## config.mk

```make
export PLATFORM = ihp-sg13g2
export DESIGN_NAME = seq_div_8by4
export DESIGN_NICKNAME = d
export VERILOG_FILES = /design/src/rtl/seq_div_8by4.sv
export SDC_FILE = /design/constraint.sdc
export NUM_CORES = 1
export LEC_CHECK = 0
export BUFFER_PORTS_ARGS = -buffer_cell sg13g2_buf_2
export CORE_ASPECT_RATIO = 1.2
export CORE_UTILIZATION = 52
export CTS_BUF_LIST = sg13g2_buf_8
export DETAILED_ROUTE_END_ITERATION = 12
export MAX_ROUTING_LAYER = Metal4
export PLACE_DENSITY = 0.78
export SYNTH_ARGS = -nofsm -noshare
export SYNTH_HDL_FRONTEND = slang
export SYNTH_SLANG_ARGS = --single-unit
export TNS_END_PERCENT = 20
```

## constraint.sdc

```tcl
create_clock -name clk -period 1.3 [get_ports clk]
set_clock_uncertainty 0.1 [all_clocks]
set_input_delay 0.065 -clock clk [delete_from_list [all_inputs] [get_ports clk]]
set_output_delay 0.065 -clock clk [all_outputs]
set_load 0.02 [all_outputs]
```

## src/rtl/seq_div_8by4.sv

```systemverilog
// seq_div_8by4: sequential unsigned restoring divider.
//
// Divides a DW-bit dividend by a VW-bit divisor and produces one quotient
// bit per clock. The handshake is start/busy/done:
//   - start is sampled only while idle. The operands are captured on the
//     accepting edge and may change freely afterwards.
//   - busy is high for the DW cycles in which the division steps run.
//   - done pulses for one cycle. quotient, remainder and div0 are valid
//     in that cycle and hold until the next result or reset.
// A zero divisor skips the steps. The divider goes straight to the done
// cycle and returns quotient = all ones, remainder = 0 and div0 = 1.
//
// Ports:
//   clk        rising-edge clock
//   rst_n      asynchronous active-low reset
//   start      request pulse, sampled only when idle
//   dividend   DW-bit numerator, captured on acceptance
//   divisor    VW-bit denominator, captured on acceptance
//   quotient   DW-bit registered result
//   remainder  VW-bit registered result
//   busy       high while a division is in progress
//   done       one-cycle pulse when results are updated
//   div0       high when the last result came from a zero divisor
module seq_div_8by4 #(
    parameter int DW = 8,
    parameter int VW = 4
) (
    input  logic          clk,
    input  logic          rst_n,
    input  logic          start,
    input  logic [DW-1:0] dividend,
    input  logic [VW-1:0] divisor,
    output logic [DW-1:0] quotient,
    output logic [VW-1:0] remainder,
    output logic          busy,
    output logic          done,
    output logic          div0
);

    localparam int CW = (DW > 1) ? $clog2(DW) : 1;

    typedef enum logic [1:0] {
        S_IDLE = 2'd0,
        S_RUN  = 2'd1,
        S_DONE = 2'd2
    } state_t;

    state_t        state;
    logic [DW-1:0] q_reg;   // dividend shifts out as quotient bits shift in
    logic [VW-1:0] d_reg;
    logic [VW-1:0] r_reg;   // partial remainder; always < divisor between steps
    logic [CW-1:0] count;

    // One restoring step. r_reg < d_reg holds between steps, so the shifted
    // remainder fits in VW+1 bits. The MSB of the trial difference is the
    // borrow, and a clear borrow means the subtraction is kept.
    logic [VW:0]   r_shift;
    logic [VW:0]   r_trial;
    logic [VW-1:0] r_next;
    logic [DW-1:0] q_next;

    always_comb begin
        r_shift = {r_reg, q_reg[DW-1]};
        r_trial = r_shift - {1'b0, d_reg};
        r_next  = r_shift[VW-1:0];
        q_next  = {q_reg[DW-2:0], 1'b0};
        if (!r_trial[VW]) begin
            r_next = r_trial[VW-1:0];
            q_next = {q_reg[DW-2:0], 1'b1};
        end
    end

    always_ff @(posedge clk or negedge rst_n) begin
        if (!rst_n) begin
            state     <= S_IDLE;
            q_reg     <= '0;
            d_reg     <= '0;
            r_reg     <= '0;
            count     <= '0;
            quotient  <= '0;
            remainder <= '0;
            busy      <= 1'b0;
            done      <= 1'b0;
            div0      <= 1'b0;
        end else begin
            case (state)
                S_IDLE: begin
                    done <= 1'b0;
                    if (start) begin
                        q_reg <= dividend;
                        d_reg <= divisor;
                        r_reg <= '0;
                        count <= '0;
                        if (divisor == '0) begin
                            // Skip the steps; the results load right away.
                            state     <= S_DONE;
                            quotient  <= '1;
                            remainder <= '0;
                            div0      <= 1'b1;
                            done      <= 1'b1;
                            busy      <= 1'b0;
                        end else begin
                            state <= S_RUN;
                            busy  <= 1'b1;
                        end
                    end
                end
                S_RUN: begin
                    q_reg <= q_next;
                    r_reg <= r_next;
                    count <= count + 1'b1;
                    if (count == CW'(DW - 1)) begin
                        // Last step: publish results so they are valid with done.
                        state     <= S_DONE;
                        quotient  <= q_next;
                        remainder <= r_next;
                        div0      <= 1'b0;
                        done      <= 1'b1;
                        busy      <= 1'b0;
                    end
                end
                S_DONE: begin
                    // start is deliberately ignored here.
                    state <= S_IDLE;
                    done  <= 1'b0;
                    busy  <= 1'b0;
                end
                default: begin
                    state <= S_IDLE;
                    done  <= 1'b0;
                    busy  <= 1'b0;
                end
            endcase
        end
    end

endmodule
```

==> results of run 1 <==
-- layer usage --
| layer | part of all wire (%) | global-route usage [%] | wire length (um) | vias up |
|---|---|---|---|---|
| Metal5 | 0 | - | 0 | - |
| Metal4 | 3.2 | 0 | 191 | 0 |
| Metal3 | 43 | 9.72 | 2610 | 30 |
| Metal2 | 54 | 17.5 | 3260 | 730 |
| Metal1 | - | - | - | 866 |
-- logic make-up after synthesis --
group	after synthesis	share of synthesized area, %
buffers and inverters	25	7.48
and+or+nand+nor	73	19.1
DFF	35	50.8
xor gates and xnor gates	4	1.72
AOI/OAI and AO/OA	53	15.5
muxes	10	5.38
-- power breakdown --
part	internal (mW)	switching [mW]	total [mW]
Sequential	2.20	0.241	2.45
Clock	0.519	0.307	0.826
Combinational	0.880	1.09	1.97
Total	3.60	1.64	5.24
-- tightest hold or removal path, stage by stage --
cell and delay [ns]:
buf_2 0.06, a21oi_1 0.07, o21ai_1 0.05
-- cell type report --
class	count	area [um2]
clock inverter	5	27.2
inverter	15	94.3
fill	299	1970
timing repair buffer	67	610
multi-input combinational	140	1430
clock buffer	9	212
sequential	35	1730
-- per-stage QoR --
stage	setup WS (ns)	power, mW	instances	setup TNS [ns]	utilization (%)
after floorplan	0.0121	3.84	200	0	-
final	0.0385	5.24	271	0	67.6
after CTS	0.00225	5.16	265	0	66.2
after detailed placement	0.00489	4.31	246	0	60.9
after global placement	0.00670	4.28	246	0	60.9
after global routing	-0.0213	5.55	271	-0.0800	67.6
-- repair_timing --
item                                   in CTS  in global routing
setup buffers                               0                  6
endpoints found under the hold margin       5                  0
setup endpoints to repair                   2                 14
pin swaps                                   0                 13
cloned                                      0                  0
hold buffers                                5                  0
gates resized for setup                     1                 13
-- cells in the final DEF, fill, tap and decap left out --
master	count
or2_1	2
nor2b_2	3
a21oi_1	8
dfrbpq_1	28
nand2b_1	3
nand2b_2	2
buf_1	27
buf_8	10
and2_1	3
xnor2_1	3
mux2_1	10
inv_2	1
xor2_1	1
nand3_1	7
nand4_1	6
and2_2	1
nor2_2	1
nor4_1	2
nor3_2	1
o21ai_1	33
nand2_1	18
inv_1	17
a22oi_1	4
buf_2	34
dfrbpq_2	7
nor2b_1	5
inv_4	2
or3_1	2
a221oi_1	5
nor2_1	12
dlygate4sd3_1	5
nor3_1	5
a21o_1	2
a21oi_2	1
-- worst max path at each step --
stage | from | end | slack, ns | depth (start not counted)
5_1_grt | d_reg[1] | quotient[0] | -0.02 | 6
3_3_place_gp | d_reg[1] | remainder[1] | 0.007 | 6
6_report | r_reg[1] | remainder[1] | 0.04 | 6
2_1_floorplan | busy | remainder[2] | 0.01 | 7
4_1_cts | r_reg[1] | remainder[1] | 0.002 | 6
3_5_place_dp | d_reg[1] | remainder[1] | 0.005 | 6
==> impl_metrics.ini, run 1 <==
[synth]
ys_warn_count = 1
ys_seq_area_share_pct = 50.8
synth.most_common_cell = dfrbpq_1
synth_commonest_cells = dfrbpq_1, o21ai_1, nand2_1
synth-seq-cells = 35
netlist_area_um2 = 3370
synth_nets = 215
syn_area_per_cell_um2 = 16.9
yosysTopAreaCell = dfrbpq_1
ys.flop_type = dfrbpq_1
yosys-top-cells-area = dfrbpq_1, o21ai_1, mux2_1
synth_top_area_share_pct = 50.8
ys_types = 30
synthCells = 200

[drt]
vias = 1626
drc_errors = 0
drt_pass1_iterations = 4
drt_iter0_markers = 64
antenna_left = 0
wl_um = 6060
wl_per_cell_um = 22.4
via_per_inst = 6.00

[worst_hold_path]
hp-start = dividend[3]
hp-class = in2reg
whs_endpoint = q_reg[3]
hold_depth = 3

[clocking]
cts.path.max_buffers = 2
root_buffer = buf_8
cts.sink_count = 35
h-tree-depth = 3
path_clk_slew_ns = 0.03
cts_tree = done
cts-buffers-inserted = 9
clk_latency_ns = 0.17

[global_route]
grt_pass1_wl_um = 9880
grt_pass1_vias = 1679
grt_usage_pct = 9.15
grt.overflow.total = 0
grt_max_degree = 9
antenna_found_initial = 0

[run]
maxCapViolCount = 0

[run_status]
status = complete, no violations

[die]
pin_count = 30
die_h_um = 123
taps = 0
fp.dieW_um = 109
initial_core_util_pct = 55.6
row_count = 22
dieArea_um2 = 13400
core_area_um2 = 6070

[pwr]
leakagePower_nw = 150
peakVddDrop_mv = 18.0
powerDensity_nw_per_um2 = 1280

[worst_setup_path]
worstSetupPathType = reg2reg
worstPathRequired_ns = 1.24
r2r_slack_ns = 0.04
path_delay_family = simple AND/OR/NAND/NOR gates
cp-start-kind = flop
cpMaxStageDelayCell = dfrbpq_2
r2r-end = remainder[1]
rr_worst_depth = 6
path_cells = nand2b_2 -> a21oi_1 -> or3_1 -> a221oi_1 -> nand4_1 -> o21ai_1
crit_buf_inv = 0
critical_path_peak_fanout = 5
slowest_delay_ns = 0.20
cp-end-kind = flop
crit_arrival_ns = 1.20
r2r-start = r_reg[1]

[timing]
rsz0062_at_grt = true
slew_headroom_pct = 90.0
post-route-min-period_ns = 1.26
finalCritPeriodShare_pct = 97.0
hold_viol = 0
slew_viol_final = 0
fmax_mhz = 793
drv_fanout = 0
hold_ws_ns = 0.0135
setup-violations-final = 0
worstMarginPinSlew_ns = 0.251

[layout]
fin_area_um2 = 4100
num_antenna_cells = 0
fin_nets = 283
syn_to_final_growth_pct = 21.6
drive_above_1_share_pct = 23.2

[placement]
place_congestion = 0.594
place_area_um2 = 3690
hpwl_um = 4470
io_buffer_count = 29
No activity file was read; power rests on OpenSTA's default activity.
==> run 2, diff against run 1 <==
==> constraint.sdc (replaced) <==
create_clock -name clk -period 1.1 [get_ports clk]
set_clock_uncertainty 0.1 [all_clocks]
set_input_delay 0.055 -clock clk [delete_from_list [all_inputs] [get_ports clk]]
set_output_delay 0.055 -clock clk [all_outputs]
set_load 0.02 [all_outputs]
==> run 2 against run 1 <==
  * Sequential share of layout area down 2.3 points
  * The run now ends with negative setup slack unresolved
  * Critical path depth up 1
  * Sequential power up 16%
  * Maximum frequency up 0.95%
  * Largest cell class unchanged
  * Via count up 4.9%
  * Critical endpoint unchanged
  * Critical path type unchanged
  * Largest power group unchanged
==> impl_metrics.ini, run 2 (synthesis results as in run 1) <==
[run_status]
status = finished with violations
violations = negative setup slack

[drt]
drt_iter0_markers = 74
wl_um = 6520
wl_per_cell_um = 21.9
wl_metal2_um = 3660
via_per_inst = 5.72
route.metal4.wl_um = 183
drt_pass1_iterations = 4
vias = 1706
dr_wl_metal3_um = 2680
antenna_left = 0
drc_errors = 0

[layout]
fin_cells = 298
syn_to_final_growth_pct = 28.6
layout_common_cells = buf_1, buf_2, o21ai_1
num_antenna_cells = 0
fin_nets = 310
layout_commonest_cell = buf_1
drive_above_1_share_pct = 25.2

[timing]
rsz0062_at_grt = true
layout_setup_ws_ns = -0.150
fin_setup_tns_ns = -0.989
finalCritPeriodShare_pct = 114
hold_viol = 0
drv_fanout = 0
setup-violations-final = 10
fmax_mhz = 800
worstMarginPinSlew_ns = 0.225
slew_viol_final = 0
hold_ws_ns = 0.00860
slew_headroom_pct = 91.0
post-route-min-period_ns = 1.25

[clocking]
root_buffer = buf_8
clk_latency_ns = 0.17
path_clk_slew_ns = 0.03
cts.sink_count = 35
cts.path.max_buffers = 2
cts-buffers-inserted = 9
cts_tree = done
h-tree-depth = 3

[die]
row_count = 22
fp.dieW_um = 109
dieArea_um2 = 13400
taps = 0
core_area_um2 = 6070
die_h_um = 123
pin_count = 30
initial_core_util_pct = 55.6

[worst_setup_path]
cp-end-kind = flop
cp-start-kind = flop
crit_buf_inv = 2
path_cells = inv_4 -> a221oi_1 -> buf_1 -> nor3_1 -> a221oi_1 -> nand4_1 -> o21ai_1
worstSetupPathType = reg2reg
path_delay_family = compound AO/OA/AOI/OAI gates
r2r_slack_ns = -0.15
r2r-start = d_reg[3]
slowest_delay_ns = 0.20
worstPathRequired_ns = 1.04
r2r-end = remainder[1]
crit_cells = 7
crit_end = remainder[1]
cpMaxStageDelayCell = dfrbpq_2
setup.worst_path.start = d_reg[3]
rr_worst_depth = 7
cpMostUsedCell = a221oi_1
crit_arrival_ns = 1.19
critical_path_peak_fanout = 3

[worst_hold_path]
hp-class = in2async

[placement]
place_ws_ns = -0.184
io_buffer_count = 29
place_congestion = 0.620
dp.cells = 280
hpwl_um = 4860

[pwr]
peakVddDrop_mv = 13.1
leakagePower_nw = 138
powerDensity_nw_per_um2 = 1510

[global_route]
grt.overflow.total = 0
grt_pass1_wl_um = 10200
grt_max_degree = 9
grt_usage_pct = 9.64
grt_pass1_vias = 1679
antenna_found_initial = 0

[run]
maxCapViolCount = 0
run 2: area by class of cell:
type,instances,area [um2]
flip-flops and latches,35,1730
repair buffers,94,842
fillers,281,1730
clock inverters,5,27.2
multi-input cells,140,1440
clock buffers,9,212
inverters,15,90.7
run 2: metrics by stage:
step                      utilization (%)  total power, mW  cell area [um2]
after floorplan                         -             4.54             3370
after global placement               65.6             5.36             3980
after detailed placement             65.6             5.42             3980
after CTS                            70.7             6.47             4290
after global routing                 71.5             6.95             4340
final                                71.5             6.57             4340
run 2: repair_timing:
action | CTS | global route
setup buffers | 2 | 0
hold endpoints to repair | 2 | 0
hold buffers | 2 | 0
gates resized for setup | 6 | 14
endpoints found under the setup margin | 10 | 21
pin swaps | 8 | 6
run 2: worst register-to-register path, delay by kind of cell (launching register included):
kind / cells / stage delay [ns]
DFF: 1 / 0.20
buffers and inverters: 2 / 0.16
AOI/OAI and AO/OA: 3 / 0.45
and+or+nand+nor: 2 / 0.22
run 2: where the power goes:
| group | internal, mW | switching [mW] |
|---|---|---|
| Sequential | 2.60 | 0.231 |
| Clock | 0.613 | 0.371 |
| Combinational | 1.30 | 1.46 |
run 2: how the worst min path moves through the flow:
stage / end / slack, ns / depth (start not counted)
after floorplan: count[0] / 0.05 / 0
after global placement: d_reg[1] / 0.13 / 3
after detailed placement: d_reg[1] / 0.13 / 3
after CTS: q_reg[3] / 0.004 / 3
after global routing: r_reg[0] / 0.01 / 1
final: r_reg[0] / 0.009 / 1
run 2: layer usage:
layer,up-vias,share of wire [%],global-route usage (%)
Metal1,916,-,-
Metal2,756,56,19.4
Metal3,34,41,9.51
Metal4,0,2.8,0
Metal5,-,0,-
==> run 3, diff against run 2 <==
--- a/config.mk
+++ b/config.mk
@@ -12,6 +12,7 @@
 export DETAILED_ROUTE_END_ITERATION = 12
 export MAX_ROUTING_LAYER = Metal4
 export PLACE_DENSITY = 0.78
+export SKIP_CTS_REPAIR_TIMING = 1
 export SYNTH_ARGS = -nofsm -noshare
 export SYNTH_HDL_FRONTEND = slang
 export SYNTH_SLANG_ARGS = --single-unit
==> run 3 against run 2 <==
  * The run still ends with negative setup slack unresolved
  * Flip-flop and latch count did not move
  * Non-clock buffer count did not move
  * Power fell by 0.36%
  * Final cell count did not move
  * Global-route usage fell by 0.12 points
  * Via count rose by 2.1%
  * Sequential power barely moved
  * Clock-buffer cell count did not move
==> impl_metrics.ini, run 3 (synthesis results as in run 1) <==
[run_status]
status = finished with violations
violations = negative setup slack

[die]
row_count = 22
core_area_um2 = 6070
die_h_um = 123
pin_count = 30
taps = 0
fp.dieW_um = 109
initial_core_util_pct = 55.6
dieArea_um2 = 13400

[layout]
fin_nets = 310
layout_common_cells = buf_1, buf_2, o21ai_1
fin_area_um2 = 4330
syn_to_final_growth_pct = 28.4
layout_commonest_cell = buf_1
num_antenna_cells = 0
drive_above_1_share_pct = 24.2

[clocking]
clk_latency_ns = 0.17
cts-buffers-inserted = 9
cts.path.max_buffers = 2
h-tree-depth = 3
root_buffer = buf_8
cts.sink_count = 35
cts_tree = done
path_clk_slew_ns = 0.03

[worst_setup_path]
cp-end-kind = flop
r2r-end = remainder[1]
r2r_slack_ns = -0.19
slowest_delay_ns = 0.20
cpMaxStageDelayCell = dfrbpq_2
cpMostUsedCell = a221oi_1
rr_worst_depth = 7
worstSetupPathType = reg2reg
crit_buf_inv = 2
path_delay_family = compound AO/OA/AOI/OAI gates
path_cells = inv_2 -> a221oi_1 -> buf_2 -> nor3_2 -> a221oi_1 -> nand4_1 -> o21ai_1
r2r-start = d_reg[1]
cp-start-kind = flop
worstPathRequired_ns = 1.04
crit_arrival_ns = 1.23
critical_path_peak_fanout = 4

[pwr]
seqPwrFrac_pct = 43.2
p_sw_share_pct = 31.3
peakVddDrop_mv = 13.4
clock_power_share_pct = 15.1
comb_power_share_pct = 41.7
leakagePower_nw = 139
p_switching_mw = 2.05
powerDensity_nw_per_um2 = 1510
internal-power_mw = 4.50

[global_route]
grt_usage_pct = 9.52
grt.overflow.total = 0
grt_max_degree = 9
grt_pass1_vias = 1674
grt_pass1_wl_um = 10100
antenna_found_initial = 0

[placement]
place_ws_ns = -0.184
place_congestion = 0.620
io_buffer_count = 29
place_area_um2 = 3980
hpwl_um = 4860

[drt]
drc_errors = 0
via_per_inst = 5.85
antenna_left = 0
drt_pass1_iterations = 4
drt_iter0_markers = 104
wl_um = 6540
vias = 1742
wl_per_cell_um = 21.9

[timing]
layout_setup_ws_ns = -0.191
slew_headroom_pct = 90.8
drv_fanout = 0
post-route-min-period_ns = 1.29
setup-violations-final = 10
slew_viol_final = 0
rsz0062_at_grt = true
fmax_mhz = 775
hold_viol = 0
finalCritPeriodShare_pct = 117
worstMarginPinSlew_ns = 0.231

[run]
maxCapViolCount = 0

[worst_hold_path]
hp-class = in2async
-- run 3: per-layer routing --
layer | up-vias | global-route usage, % | routed length [um]
Metal1 | 917 | - | -
Metal2 | 754 | 19.0 | 3430
Metal3 | 71 | 9.54 | 2700
Metal4 | 0 | 0 | 410
Metal5 | - | - | 0
-- run 3: cell type report --
cell class	instances	area, um2
fill	278	1740
multi-input combinational	140	1440
clock buffer	9	212
clock inverter	5	27.2
sequential	35	1720
inverter	15	90.7
timing repair buffer	94	842
-- run 3: power groups by stage --
| stage | sequential, mW | combinational (mW) | clock (mW) |
|---|---|---|---|
| global placement | 2.82 | 2.54 | 0 |
| CTS | 2.82 | 2.60 | 0.998 |
| global route | 2.88 | 3.00 | 1.05 |
| detailed placement | 2.83 | 2.58 | 0 |
| finish | 2.83 | 2.73 | 0.988 |
| floorplan | 2.98 | 1.56 | 0 |
-- run 3: worst max-delay path by stage --
stage,to,depth (start not counted),startpoint
floorplan,remainder[2],7,busy
CTS,remainder[1],7,r_reg[1]
finish,remainder[1],7,d_reg[1]
detailed placement,remainder[1],7,r_reg[1]
global route,remainder[1],7,d_reg[1]
global placement,r_reg[0],7,r_reg[1]
-- run 3: stage by stage --
stage | utilization (%) | TNS [ns] | hold WS (ns) | power (mW) | std cells
2_1_floorplan | - | -1.44 | 0.0506 | 4.54 | 200
3_3_place_gp | 65.6 | -1.11 | 0.126 | 5.36 | 280
3_5_place_dp | 65.6 | -1.56 | 0.128 | 5.42 | 280
4_1_cts | 69.6 | -1.35 | -0.0539 | 6.42 | 294
5_1_grt | 71.4 | -1.97 | 0.0112 | 6.93 | 298
6_report | 71.4 | -1.18 | 0.00777 | 6.55 | 298
